**config.mk**
```make
export PLATFORM = ihp-sg13g2
export DESIGN_NAME = saci_slave_core
export DESIGN_NICKNAME = d
export VERILOG_FILES = /design/src/rtl/saci_slave_core.sv
export SDC_FILE = /design/constraint.sdc
export NUM_CORES = 1
export LEC_CHECK = 0
export BUFFER_PORTS_ARGS = -buffer_cell sg13g2_buf_1
export CORE_ASPECT_RATIO = 1.5
export CORE_MARGIN = 24
export CORE_UTILIZATION = 59
export CTS_BUF_LIST = sg13g2_buf_2 sg13g2_buf_4 sg13g2_buf_8
export DETAILED_ROUTE_END_ITERATION = 6
export PLACE_DENSITY_LB_ADDON = 0.25
export SLEW_MARGIN = 20
export SYNTH_ARGS = -nofsm -noshare
export SYNTH_HDL_FRONTEND = slang
export SYNTH_SLANG_ARGS = --single-unit
```
**constraint.sdc**
```tcl
create_clock -name CLK -period 2.4 [get_ports CLK]
set_input_delay 0.24 -clock CLK [delete_from_list [all_inputs] [get_ports CLK]]
set_output_delay 0.24 -clock CLK [all_outputs]
set_load 0.05 [all_outputs]
```
**src/rtl/saci_slave_core.sv**
```systemverilog
// saci_slave_core: SACI serial slave with configurable field widths.
// Deserialises command frames, runs the exec/ack handshake, serialises the response.
module saci_slave_core #(
  parameter int CMD_W       = 7,
  parameter int ADDR_W      = 12,
  parameter int DATA_W      = 32,
  parameter int ACK_TIMEOUT = 1024
) (
  input  logic              CLK,
  input  logic              rstL,
  input  logic              saciSelL,
  input  logic              saciCmd,
  output logic              saciRsp,
  output logic [CMD_W-1:0]  cmd,
  output logic [ADDR_W-1:0] addr,
  output logic [DATA_W-1:0] wrData,
  output logic              readL,
  output logic              exec,
  input  logic              ack,
  input  logic [DATA_W-1:0] rdData,
  output logic              rstOutL,
  output logic              timeout
);

  localparam int HDR_W = 1 + CMD_W + ADDR_W;
  localparam int RSP_W = HDR_W + DATA_W;
  localparam int CNT_W = $clog2(RSP_W + 1);
  localparam int TMO_W = $clog2(ACK_TIMEOUT);

  localparam logic [CNT_W-1:0] HDR_LAST = CNT_W'(HDR_W - 1);
  localparam logic [CNT_W-1:0] DAT_LAST = CNT_W'(DATA_W - 1);
  localparam logic [CNT_W-1:0] RSP_LAST = CNT_W'(RSP_W);
  localparam logic [TMO_W-1:0] TMO_LAST = TMO_W'(ACK_TIMEOUT - 1);

  typedef enum logic [2:0] {
    IDLE, HDR, DATA, EXEC, ACK_LOW, RESP, DONE
  } state_t;

  state_t state, nextState;

  logic [CNT_W-1:0]  bitCnt;
  logic [TMO_W-1:0]  tmoCnt;
  logic [HDR_W-2:0]  hdrSr;
  logic [DATA_W-2:0] dataSr;
  logic [RSP_W-1:0]  rspSr;
  logic [1:0]        rstSync;
  logic [HDR_W-1:0]  hdrFull;
  logic [DATA_W-1:0] dataFull;
  logic              waiting;
  logic              tmoHit;
  logic              stay;

  assign hdrFull  = {hdrSr, saciCmd};
  assign dataFull = {dataSr, saciCmd};
  assign waiting  = (state == EXEC) || (state == ACK_LOW);
  assign tmoHit   = waiting && !saciSelL && (tmoCnt == TMO_LAST);
  assign stay     = (nextState == state);

  always_ff @(posedge CLK or negedge rstL) begin
    if (!rstL) state <= IDLE;
    else       state <= nextState;
  end

  // Deselect aborts from any state; timeout outranks the handshake.
  always_comb begin
    nextState = state;
    if (state != IDLE && saciSelL) begin
      nextState = IDLE;
    end else begin
      unique case (state)
        IDLE:    if (!saciSelL && saciCmd) nextState = HDR;
        HDR:     if (bitCnt == HDR_LAST)
                   nextState = hdrFull[HDR_W-1] ? DATA : EXEC;
        DATA:    if (bitCnt == DAT_LAST) nextState = EXEC;
        EXEC:    if (tmoHit)   nextState = RESP;
                 else if (ack) nextState = ACK_LOW;
        ACK_LOW: if (tmoHit || !ack) nextState = RESP;
        RESP:    if (bitCnt == RSP_LAST) nextState = DONE;
        DONE:    nextState = DONE;
        default: nextState = IDLE;
      endcase
    end
  end

  always_comb begin
    exec = (state == EXEC);
  end

  always_ff @(posedge CLK or negedge rstL) begin
    if (!rstL) begin
      bitCnt  <= '0;
      tmoCnt  <= '0;
      hdrSr   <= '0;
      dataSr  <= '0;
      rspSr   <= '0;
      cmd     <= '0;
      addr    <= '0;
      wrData  <= '0;
      readL   <= 1'b1;
      saciRsp <= 1'b0;
      timeout <= 1'b0;
    end else begin
      timeout <= tmoHit;
      bitCnt  <= stay ? bitCnt + 1'b1 : '0;
      tmoCnt  <= (waiting && (nextState == EXEC || nextState == ACK_LOW))
                 ? tmoCnt + 1'b1 : '0;
      if (state == HDR) begin
        hdrSr <= hdrFull[HDR_W-2:0];
        if (!stay && nextState != IDLE) begin
          readL <= hdrFull[HDR_W-1];
          cmd   <= hdrFull[HDR_W-2 -: CMD_W];
          addr  <= hdrFull[ADDR_W-1:0];
        end
      end
      if (state == DATA) begin
        dataSr <= dataFull[DATA_W-2:0];
        if (nextState == EXEC) wrData <= dataFull;
      end
      if (tmoHit)
        rspSr <= {readL, cmd, addr, {DATA_W{1'b1}}};
      else if (state == EXEC && nextState == ACK_LOW)
        rspSr <= {readL, cmd, addr, readL ? wrData : rdData};
      else if (state == RESP && stay)
        rspSr <= rspSr << 1;
      if (nextState == RESP && !stay)
        saciRsp <= 1'b1;
      else if (state == RESP && stay)
        saciRsp <= rspSr[RSP_W-1];
      else
        saciRsp <= 1'b0;
    end
  end

  always_ff @(posedge CLK or negedge rstL) begin
    if (!rstL) rstSync <= 2'b00;
    else       rstSync <= {rstSync[0], 1'b1};
  end

  assign rstOutL = rstSync[1];

endmodule

```
== Yosys cells after proc, flatten, opt, wreduce, memory -nomap -nowiden ==
Index checks and enable logic that the tools add are counted.
Word-level totals
  memory bits (read-only): 0
  word-level logic and storage cells: 68
  output and inout bits: 56
  bits in latches: 0
  bits in writable memories: 0
  memories: 0
  input bits: 37
  flip-flop bits (word level): 177
Cells by class
  bitwise logic cells: 0
  equal/unequal tests: 14
  reduce and logical (&&, ||, !) cells: 21
  order comparisons: 0
  add/sub/neg operators: 2
  multipliers: 0
  shift operators: 0
  div/mod/pow operators: 0
  muxes and demuxes: 18
Operators by type and width (count)
  2-to-1 mux 52 bit: 3
  2-to-1 mux 32 bit: 1
  2-to-1 mux 3 bit: 8
  one-hot mux 3 bit (7 select lines): 1
  equality test 3 bit (second input constant): 5
  equality test 6 x 5 -> 1 bit (second input constant): 2
  adder 10 x 1 -> 10 bit (second input constant): 1
  equality test 10 bit (second input constant): 1
  2-to-1 mux 10 bit: 1
  equality test 3 x 2 -> 1 bit (second input constant): 3
  logical AND 1 bit: 9
  nonzero test 3 bit: 3
  adder 6 x 1 -> 6 bit (second input constant): 1
  equality test 6 bit (second input constant): 1
  2-to-1 mux 6 bit: 1
  AND reduction 2 bit: 2
  equality test 3 x 1 -> 1 bit (second input constant): 1
  equality test 3 bit: 1
  zero test 1 bit: 3
  zero test 3 bit: 1
  logical OR 1 bit: 3
  2-to-1 mux 1 bit: 3

== Depth between registers and ports, before layout ==
Gate-level depths: netlist of run 1.
  depth after elaboration: 13
  mapped depth: 13
  gate-level depth less buffers: 7

== Least setup slack after synthesis of run 1 ==
Ideal clock, no wire load.
  path kind: flip-flop to flip-flop
  start point: register bitCnt[0]
  end point: register addr[0]
  data required time: 2276 ps
  library setup time: 124 ps
  buffers on the path: 3
  stages on the path, launching flop included: 11
  period minus slack after synthesis: 1666 ps
  setup slack: 734 ps
  data arrival time: 1542 ps
  cell sequence: dfrbpq_1 -> and2_1 -> buf_4 -> nand4_1 -> a22oi_1 -> nand4_1 -> buf_8 -> and2_1 -> a221oi_1 -> buf_8 -> mux2_1
On the way
  word-level cells in the longest chain between the ends: 8
  elaborated cells on any way between the ends: 13
  classes of those cells: 4 x eq/ne; 5 x mux; 4 x reduce/logical
Ends and longest elaborated chain
  start: declaration: RTL line 41  | logic [CNT_W-1:0] bitCnt;
  start signal: assignment: RTL line 104  | bitCnt <= stay ? bitCnt + 1'b1 : '0;
  equality test 6 bit (tied with other cells): RTL line 78  | RESP: if (bitCnt == RSP_LAST) nextState = DONE;
  2-to-1 mux 3 bit, on equally long branches: RTL line 78, 72, 74
  one-hot mux 3 bit (7 select lines) (*): RTL line 70  | unique case (state)
  2-to-1 mux 3 bit (*): RTL line 67  | if (state != IDLE && saciSelL) begin
  via nextState[0]: RTL line 39  | state_t state, nextState;
  equality test 3 bit: RTL line 57  | assign stay = (nextState == state);
  zero test 1 bit: RTL line 109  | if (!stay && nextState != IDLE) begin
  logical AND 1 bit (*): RTL line 109
  AND reduction 2 bit (no line) (*)
  end signal: assignment: RTL line 112  | addr <= hdrFull[ADDR_W-1:0];
  end: declaration: RTL line 15  | output logic [ADDR_W-1:0] addr,
Mark *: on every way through the listed nets, which the timed path passes. The rest lies on a longest branch.
A chain may end at the register's enable or synchronous reset.

== Final worst setup path of run 1 ==
  start point: register state[2]
  end point: register addr[4]
On the way
  word-level cells in the longest chain between the ends: 12
  elaborated cells on any way between the ends: 27
  classes of those cells: 7 x eq/ne; 9 x mux; 11 x reduce/logical
Ends and longest elaborated chain
  start: declaration: RTL line 39
  start signal: assignment: RTL line 61  | else state <= nextState;
  equality test 3 x 2 -> 1 bit or equality test 3 bit (tied branches): RTL line 55, 70
  logical OR 1 bit: RTL line 55  | assign waiting = (state == EXEC) || (state == ACK_LOW);
  logical AND 1 bit (2 in series): RTL line 56  | assign tmoHit = waiting && !saciSelL && (tmoCnt == TMO_LAST);
  logical OR 1 bit: RTL line 77  | ACK_LOW: if (tmoHit || !ack) nextState = RESP;
  2-to-1 mux 3 bit: RTL line 77
  one-hot mux 3 bit (7 select lines): RTL line 70
  2-to-1 mux 3 bit: RTL line 67
  equality test 3 bit: RTL line 57
  zero test 1 bit: RTL line 109
  logical AND 1 bit: RTL line 109
  AND reduction 2 bit (no line) (*)
Every way passes the cells marked *; elsewhere a longest branch is shown, timed or not.

==> metrics, run 1 <==
status=finished with violations; violated checks=fanout limit; H-tree depth=5; core area=24,100 µm²; Int Power=6600 µW; critical-path cell list=buf_1, nand2b_1, o21ai_1, nand3_1, nand4_1, buf_1, a21oi_2, a221oi_1, buf_2, buf_1, mux2_1; Avg Cell Area, Syn=22.3 µm²; final WL=24,500 µm; Top Ports=93; Slew headroom=about four fifths; Comb power frac=between 10% and 20%; critical path type=flip-flop to flip-flop; Hold Path Depth=0; Synth Warn #=1; gr usage total=7.90%; WHS=about 0.20 ns; critical path required time=2.58 ns; Setup crit start kind=flip-flop; Initial Util=around 60%; # port buffers=around 90; first-pass GRT wire length=between 30,000 and 40,000 µm; Worst Hold Class=flip-flop to flip-flop; grt ovf=0; Clock Power Share=between 20 and 30%; reg-to-reg endpoint=addr[4]; Rows=50; final worst-path cycle share=about nine tenths; tap cell count=0; Worst-Skew Late Latency=0.30 ns; Syn Nets=just under 700; antenna-violating nets left=0; CTS buffer count=between 40 and 50; vias=~5,400; area post-placement=about 15,000 µm²; Clock Sinks=177; Reg power frac=~57%; Setup-failing EPs final=0; largest fanout on the critical path=8; mapped cell area=between 10,000 and 15,000 µm²; initial antenna violation count=0; sequential area share after synthesis=59.8%; final hold vios=0; CP most frequent cell=buf_1; hpwl dp=approximately 19,000 µm; hold_buf cts=0; hold path start=rstSync[0]; post-synth top area cell=dfrbpq_1; root buffer cell=buf_8; via-per-instance ratio=around 6.4; PnR Total Power=8390 µW; slowest stage delay, CP=around 0.26 ns; Clock Path Buffers=3; die area=around 42,000 µm²; net switching power figure=around 1800 µW; CTS tree=built; Die X-Extent=176 µm; top-area cell type share of the netlist area=approximately three fifths; Post-Synthesis Cells=650; area delta synth->final=13.7%; FMAX=around 0.46 GHz; maximum VDD drop=6.01 mV; fin. max-slew vios=0; RSZ-0062 raised after global routing=false; worst hold endpoint=rstSync[1]; number of global-route vias before repair=~5,700; static leakage=~0.59 µW; WL/cell=28.9 µm; max-cap violations=0; Worst setup EP type=flip-flop; switching part of the total power=21.4%; synthesized flop and latch total=177; post-route setup TNS=0 ns; largest net degree at the start of global routing=17; Setup Skew=0.00532 ns; Worst Tran Pin Value=about 0.53 ns; Synth cell types=32; Slowest-stage cell, CP=nand3_1; Reg clk slew, reported paths=0.03 ns; R2R setup slack=~0.24 ns; synth top area cells=dfrbpq_1 60%, mux2_1 18%, nor2_1 4.5%, a221oi_1 3.4%, o21ai_1 2.4%; Main synth FF type=dfrbpq_1; GP Congestion=around 0.53; P per Cell Area=about 510 nW/µm²; share of layout cells above drive strength 1=7.10%; ant diodes=0; Final Cell Area=~16,000 µm²; DRC=0; first drt pass iteration count=4; DIE HEIGHT=between 200 and 250 µm; Nets=slightly below 900; min Tclk post-route=roughly 2.2 ns; Reg2Reg Depth=11; pins over their fanout limit=1; initial drt markers=around 340; worst r2r src=state[2]; critical path arrival=approximately 2.3 ns
[through the flow]
stage | util (%) | worst slack [ns] | std cells
after CTS | 68.2 | 0.201 | 842
after global routing | 68.3 | 0.00335 | 845
final | 68.3 | 0.241 | 845
after global placement | 63.1 | 0.339 | 778
after floorplan | - | 0.734 | 650
after detailed placement | 63.1 | 0.224 | 778
[layout by cell type, fill, tap and decap left out]
master / n
mux2_1: 140
nand3b_1: 2
nand4_1: 9
buf_2: 4
a221oi_1: 34
and2_1: 7
nor3_1: 5
nor4_1: 1
nand2_2: 1
a21oi_2: 1
nor2b_1: 3
inv_1: 24
tiehi: 1
a21o_1: 2
xnor2_1: 6
a22oi_1: 2
dfrbpq_1: 177
and4_1: 6
nand3_1: 5
buf_4: 1
xor2_1: 8
nand2_1: 12
nor2_1: 89
nand2b_1: 35
nor2_2: 1
buf_1: 174
buf_8: 49
nor4_2: 1
a21oi_1: 5
o21ai_1: 38
nor2b_2: 2
[how the worst max path moves through the flow]
stage | startpoint | end | slack [ns]
floorplan | bitCnt[0] | addr[0] | 0.73
global placement | state[2] | addr[3] | 0.34
detailed placement | state[2] | rspSr[40] | 0.22
CTS | state[2] | cmd[3] | 0.20
global route | state[2] | rspSr[16] | 0.003
finish | state[2] | addr[4] | 0.24
[cell families (layout without fill, tap and decap cells)]
kind of cell | Yosys count | after routing | share of synthesized area, %
and+or+nand+nor | 179 | 179 | 10.5
DFF | 177 | 177 | 59.8
muxes | 140 | 140 | 17.5
AOI/OAI and AO/OA | 82 | 82 | 6.52
buffers and inverters | 57 | 252 | 4.23
xor gates and xnor gates | 14 | 14 | 1.40
other | 1 | 1 | 0.0500
[Yosys cell counts, types with 2 or more instances]
| cell type | number |
|---|---|
| nor2_1 | 89 |
| nand2b_1 | 35 |
| and2_1 | 7 |
| xor2_1 | 8 |
| buf_4 | 12 |
| o21ai_1 | 38 |
| buf_8 | 5 |
| inv_1 | 9 |
| nor3_1 | 5 |
| nand3_1 | 5 |
| a22oi_1 | 2 |
| nand4_1 | 9 |
| nand2_1 | 12 |
| mux2_1 | 140 |
| nand3b_1 | 2 |
| a221oi_1 | 34 |
| a21oi_1 | 5 |
| nor2b_2 | 2 |
| nor2b_1 | 3 |
| buf_2 | 5 |
| and4_1 | 6 |
| buf_1 | 25 |
| a21o_1 | 2 |
| dfrbpq_1 | 177 |
| xnor2_1 | 6 |
[per-layer routing]
layer   track usage (%)  vias to the layer above  wire length (µm)
Metal1                -                     2813                 -
Metal2             21.5                     2485             13900
Metal3             11.3                      107              9920
Metal4           0.0106                        2               620
Metal5                0                        -                12
[worst max-delay path: cells and delay by family, from the launching register on]
kind / cells / cell delay (ns)
buffers and inverters: 4 / 0.65
and+or+nand+nor: 3 / 0.54
AOI/OAI and AO/OA: 3 / 0.39
DFF: 1 / 0.24
muxes: 1 / 0.21
[layout make-up]
class                           count  area, µm²
Sequential cell                   177       8670
Fill cell                        1093       7640
Multi-Input combinational cell    415       5210
Timing Repair Buffer              179       1310
Clock buffer                       49       1160
Clock inverter                     15       81.6
Inverter                            9       49.0
Tie cell                            1       7.26
[sequential cells by signal, indices dropped and copies added, names as in the netlist]
name     cells
rspSr       52
wrData      32
dataSr      31
hdrSr       19
addr        12
tmoCnt      10
cmd          7
bitCnt       6
state        3
rstSync      2
readL        1
saciRsp      1
timeout      1
[repair_timing]
action	in CTS	in global routing
setup endpoints to repair	0	50
resized for setup	0	1
setup buffers	0	3
[power groups by stage]
stage,Combinational [µW],Clock (µW),Sequential (µW)
after floorplan,764,0,4960
after global placement,1230,0,4780
after detailed placement,1250,0,4800
after CTS,1260,2390,4770
after global routing,1370,2520,4800
final,1260,2370,4760
Note: power is estimated with default switching activity, not from simulation.
==> inputs of run 2 (changes only) <==
--- a/config.mk
+++ b/config.mk
@@ -8,10 +8,11 @@
 export BUFFER_PORTS_ARGS = -buffer_cell sg13g2_buf_1
 export CORE_ASPECT_RATIO = 1.5
 export CORE_MARGIN = 24
-export CORE_UTILIZATION = 59
-export CTS_BUF_LIST = sg13g2_buf_2 sg13g2_buf_4 sg13g2_buf_8
+export CORE_UTILIZATION = 58
+export CTS_BUF_LIST = sg13g2_buf_16
 export DETAILED_ROUTE_END_ITERATION = 6
 export PLACE_DENSITY_LB_ADDON = 0.25
+export SKIP_CTS_REPAIR_TIMING = 1
 export SLEW_MARGIN = 20
 export SYNTH_ARGS = -nofsm -noshare
 export SYNTH_HDL_FRONTEND = slang
==> metrics, run 2 (synthesis results as in run 1) <==
status=finished with violations; violated checks=fanout limit; root buffer cell=buf_16; PnR Total Power=10,100 µW (+21%); Setup-failing EPs final=0 (unchanged); Reg2Reg Depth=11 (unchanged); most frequent cells in the layout=178 x buf_1, 177 x dfrbpq_1, 140 x mux2_1, 89 x nor2_1, 49 x buf_16; area delta synth->final=21.1%; Comb power frac=12.5% (-2.5 points); Top Ports=93 (unchanged); Initial Util=59.6% (-0.45 points); final worst-path cycle share=90.5% (+0.55 points); fin. max-slew vios=0 (unchanged); initial drt markers=341 (+1.5%); Clock Power Share=40.4% (+12 points); most common cell after layout, fill and taps aside=buf_1; worst hold endpoint=rstSync[1]; DRC=0 (unchanged); via-per-instance ratio=6.53 (+2.0%); final WL=26,100 µm (+6.9%); largest net degree at the start of global routing=17 (unchanged); Worst Hold Class=flip-flop to flip-flop; Die X-Extent=177 µm (+0.62%); switching part of the total power=20.4% (-0.94 points); number of global-route vias before repair=5,836 (+2.0%); hold path start=rstSync[0]; Clock Sinks=177 (unchanged); max-cap violations=0 (unchanged); Hold Path Depth=0 (unchanged); final hold vios=0 (unchanged); first drt pass iteration count=5 (+1); GP Congestion=0.518 (-1.7%); Reg power frac=47.2% (-9.6 points); min Tclk post-route=2.17 ns (+0.0132 ns); Worst setup EP type=flip-flop; FMAX=0.460 GHz (-0.61%); area post-placement=15,200 µm² (about the same); largest fanout on the critical path=8 (unchanged); P per Cell Area=577 nW/µm² (+13%); Worst-Skew Late Latency=0.29 ns (about the same); Slew headroom=84.1% (+5.4 points); DIE HEIGHT=242 µm (+0.69%); Final Cell Area=17,600 µm² (+6.5%); net switching power figure=2070 µW (+15%); R2R setup slack=0.23 ns (about the same); # port buffers=92 (unchanged); CTS buffer count=49 (unchanged); static leakage=0.577 µW (-1.4%); H-tree depth=5 (unchanged); gr usage total=8.42% (+0.52 points); RSZ-0062 raised after global routing=false; Worst Tran Pin Value=0.399 ns (-0.134 ns); Setup crit start kind=flip-flop; max reg flops=52 (unchanged); critical path required time=2.56 ns (-0.02 ns); Largest Register=rspSr; maximum VDD drop=6.31 mV (+5.0%); pins over their fanout limit=1 (unchanged); tap cell count=0 (unchanged); core area=24,300 µm² (+0.75%); ant diodes=0 (unchanged); antenna-violating nets left=0 (unchanged); first-pass GRT wire length=41,200 µm (+6.5%); CTS tree=built; WL/cell=30.9 µm (+6.6%); hpwl dp=19,100 µm (+2.4%); reg-to-reg endpoint=cmd[6]; share of layout cells above drive strength 1=6.85% (-0.25 points); worst r2r src=state[1]; Rows=50 (unchanged); critical path type=flip-flop to flip-flop; Int Power=8060 µW (+22%); vias=5,528 (+2.2%); Clock Path Buffers=3 (unchanged); grt ovf=0 (unchanged); initial antenna violation count=0 (unchanged); die area=42,800 µm² (+1.3%); critical path arrival=2.34 ns (about the same); Reg clk slew, reported paths=0.02 ns (about the same); post-route setup TNS=0 ns (unchanged); biggest regs=rspSr x52, wrData x32, dataSr x31; Setup Skew=0.00616 ns (+0.000843 ns); Nets=871 (+0.23%)
run 2: changes by cell type in the layout (fill, tap and decap cells not counted), sizes merged:
| cell | previous run | this run |
|---|---|---|
| buf | 228 | 230 |
run 2: metal layers:
| metal | part of all wire (%) | global-route usage [%] | wire length [µm] |
|---|---|---|---|
| Metal4 | 3.1 | 0.189 | 805 |
| Metal3 | 38 | 11.4 | 9970 |
| Metal2 | 59 | 23.5 | 15400 |
| Metal5 | 0 | 0 | 0 |
run 2: how the worst max path moves through the flow:
stage	startpoint	to	slack, ns	cells after the start
finish	state[1]	cmd[6]	0.23	11
floorplan	bitCnt[0]	addr[0]	0.73	10
detailed placement	saciSelL	cmd[1]	0.12	10
global route	state[1]	cmd[6]	0.03	11
global placement	saciSelL	cmd[3]	0.28	10
CTS	state[2]	cmd[1]	0.16	10
run 2: through the flow:
stage / utilization [%] / hold WS, ns / worst slack [ns] / cells
floorplan: - / 0.184 / 0.734 / 650
global placement: 62.7 / 0.191 / 0.277 / 780
detailed placement: 62.7 / 0.186 / 0.120 / 780
CTS: 72.1 / 0.197 / 0.157 / 844
global route: 72.2 / 0.202 / 0.0330 / 847
finish: 72.2 / 0.195 / 0.227 / 847
run 2: final cells by class:
cell class | count | area [µm²]
inverters | 9 | 49.0
clock buffers | 49 | 2220
tie cells | 1 | 7.26
repair buffers | 181 | 1320
fillers | 950 | 6750
flip-flops and latches | 177 | 8670
clock inverters | 15 | 81.6
multi-input cells | 415 | 5210
run 2: worst max-delay path, cell delays in order (launching register included):
cell and delay (ns):
dfrbpq_1 0.19, buf_1 0.17, nand3b_1 0.15, o21ai_1 0.14, nand3_1 0.16, buf_1 0.13, a21oi_1 0.10, a221oi_1 0.12
a221oi_1 0.22, buf_1 0.22, buf_1 0.26, mux2_1 0.21
run 2: power groups by stage:
stage               Combinational (µW)  Sequential [µW]  Clock [µW]
floorplan                          764             4960           0
global placement                  1220             4780           0
detailed placement                1250             4800           0
CTS                               1270             4780        4110
global route                      1380             4820        4240
finish                            1260             4780        4090
==> inputs of run 3 (changes only) <==
--- a/config.mk
+++ b/config.mk
@@ -11,6 +11,8 @@
 export CORE_UTILIZATION = 58
 export CTS_BUF_LIST = sg13g2_buf_16
 export DETAILED_ROUTE_END_ITERATION = 6
+export GPL_TIMING_DRIVEN = 0
+export HOLD_SLACK_MARGIN = 0.06
 export PLACE_DENSITY_LB_ADDON = 0.25
 export SKIP_CTS_REPAIR_TIMING = 1
 export SLEW_MARGIN = 20
==> metrics, run 3 (synthesis results as in run 1) <==
GRT Metal4 Usage=0.242% (+0.053 points); CTS buffer count=49 (unchanged); critical path required time=2.56 ns (about the same); Setup crit start kind=flip-flop; final worst-path cycle share=92.1% (+1.5 points); Rows=50 (unchanged); FILL cells=924 (-2.7%); R2R setup slack=0.19 ns (-0.04 ns); DRT Metal2 WL=16,200 µm (+5.2%); Clock Path Buffers=3 (unchanged); ant diodes=0 (unchanged); initial antenna violation count=0 (unchanged); WL/cell=32.1 µm (+4.0%); most common cell after layout, fill and taps aside=buf_1; vias=5,861 (+6.0%); DRC=0 (unchanged); Reg clk slew, reported paths=0.02 ns (about the same); critical-path cell list=buf_2, buf_1, nor2_1, a21o_1, a22oi_1, nand4_1, buf_8, and2_1, a221oi_1, buf_2, buf_8, buf_1, mux2_1; Die X-Extent=177 µm (unchanged); critical path type=flip-flop to flip-flop; CTS tree=built; post-layout worst setup margin=0.191 ns (-0.0367 ns); Initial Util=59.6% (unchanged); critical path arrival=2.37 ns (+0.03 ns); static leakage=0.556 µW (-3.6%); RSZ-0062 raised after global routing=false; Worst-Skew Late Latency=0.29 ns (about the same); pre-CTS setup slack=0.0922 ns (-0.0275 ns); Metal3 wire len=10,800 µm (+8.2%); violated checks=fanout limit; most frequent cells in the layout=182 x buf_1, 177 x dfrbpq_1, 140 x mux2_1, 89 x nor2_1, 50 x buf_16; GP Congestion=0.529 (+2.2%); pins over their fanout limit=1 (unchanged); worst setup path endpoint=addr[9]; worst r2r src=state[2]; share of layout cells above drive strength 1=9.58% (+2.7 points); final hold vios=0 (unchanged); Metal3 Usage GRT=12.0% (+0.69 points); max-cap violations=0 (unchanged); Nets=901 (+3.4%); tap cell count=0 (unchanged); number of global-route vias before repair=6,053 (+3.7%); Metal4 wire length=1180 µm (+47%); max reg flops=52 (unchanged); PnR Total Power=10,200 µW (+1.1%); FMAX=0.453 GHz (-1.7%); area delta synth->final=24.2%; first-pass GRT wire length=43,800 µm (+6.1%); Clock Sinks=177 (unchanged); GRT Max-Usage Layer=Metal2; largest net degree at the start of global routing=17 (unchanged); Worst Tran Pin Value=0.305 ns (-0.0934 ns); Largest Register=rspSr; Worst setup EP type=flip-flop; min Tclk post-route=2.21 ns (+0.0367 ns); gr usage total=9.01% (+0.59 points); Setup Skew=0.00615 ns (-0.00000483 ns); crit path launch=state[2]; first drt pass iteration count=5 (unchanged); root buffer cell=buf_16; die area=42,800 µm² (unchanged); fin. max-slew vios=0 (unchanged); Slew headroom=87.8% (+3.7 points); post-route setup TNS=0 ns (unchanged); H-tree depth=5 (unchanged); final WL=28,100 µm (+7.6%); antenna-violating nets left=0 (unchanged); slowest stage delay, CP=0.23 ns (-0.03 ns); Top Ports=93 (unchanged); hpwl dp=20,600 µm (+8.1%); biggest regs=rspSr x52, wrData x32, dataSr x31; Slowest-stage cell, CP=buf_1; initial drt markers=425 (+25%); maximum VDD drop=10.7 mV (+69%); P per Cell Area=569 nW/µm² (-1.4%); GRT Metal2 Usage=25.3% (+1.7 points); largest fanout on the critical path=8 (unchanged); core area=24,300 µm² (unchanged); status=finished with violations; via-per-instance ratio=6.68 (+2.4%); reg-to-reg endpoint=addr[9]; Worst Hold Class=input pin to flip-flop; Setup-failing EPs final=0 (unchanged); # port buffers=91 (-1.1%); Reg2Reg Depth=13 (+2); DIE HEIGHT=242 µm (unchanged); grt ovf=0 (unchanged)
[run 3: changes by cell type in the layout (fill, tap and decap cells not counted)]
| cell | change |
|---|---|
| buf_2 | +7 |
| buf_8 | +5 |
| buf_4 | +13 |
| buf_16 | +1 |
| buf_1 | +4 |
[run 3: power breakdown]
part	switching, µW	internal, µW
combinational	813	577
sequential	189	4570
clock	1120	2970
[run 3: layout make-up]
class / instances / area [µm²] / share of cell area [%]
Timing Repair Buffer: 163 / 1200 / 6.66
Buffer: 48 / 564 / 3.13
Multi-Input combinational cell: 415 / 5210 / 28.9
Clock buffer: 49 / 2220 / 12.3
Inverter: 9 / 49.0 / 0.272
Sequential cell: 177 / 8670 / 48.2
Clock inverter: 15 / 81.6 / 0.453
Tie cell: 1 / 7.26 / 0.0403
[run 3: critical path, delay by kind of cell (launching register included)]
family	cells	cell delay (ns)
buffers and inverters	6	0.85
AOI/OAI and AO/OA	3	0.42
and+or+nand+nor	3	0.38
muxes	1	0.22
DFF	1	0.21
[run 3: worst min path at each step]
stage	slack [ns]	startpoint	endpoint	depth (start not counted)
final	0.11	saciSelL	state[1]	2
after global placement	0.19	rstSync[0]	rstSync[1]	0
after global routing	0.09	saciSelL	state[1]	2
after detailed placement	0.19	rstSync[0]	rstSync[1]	0
after CTS	0.09	saciSelL	state[1]	2
after floorplan	0.18	rstSync[0]	rstSync[1]	0
[run 3: layer usage]
| metal | share of wire (%) | vias up |
|---|---|---|
| Metal5 | 0.025 | - |
| Metal1 | - | 2900 |
| Metal3 | 38 | 186 |
| Metal4 | 4.2 | 2 |
| Metal2 | 57 | 2773 |
[run 3: metrics by stage]
stage | instance area (µm²) | hold WS [ns] | instances | util, %
2_1_floorplan | 14500 | 0.184 | 650 | -
3_3_place_gp | 15200 | 0.186 | 741 | 62.4
3_5_place_dp | 15700 | 0.188 | 810 | 64.4
4_1_cts | 18000 | 0.0891 | 874 | 73.9
5_1_grt | 18000 | 0.0884 | 877 | 74.1
6_report | 18000 | 0.107 | 877 | 74.1
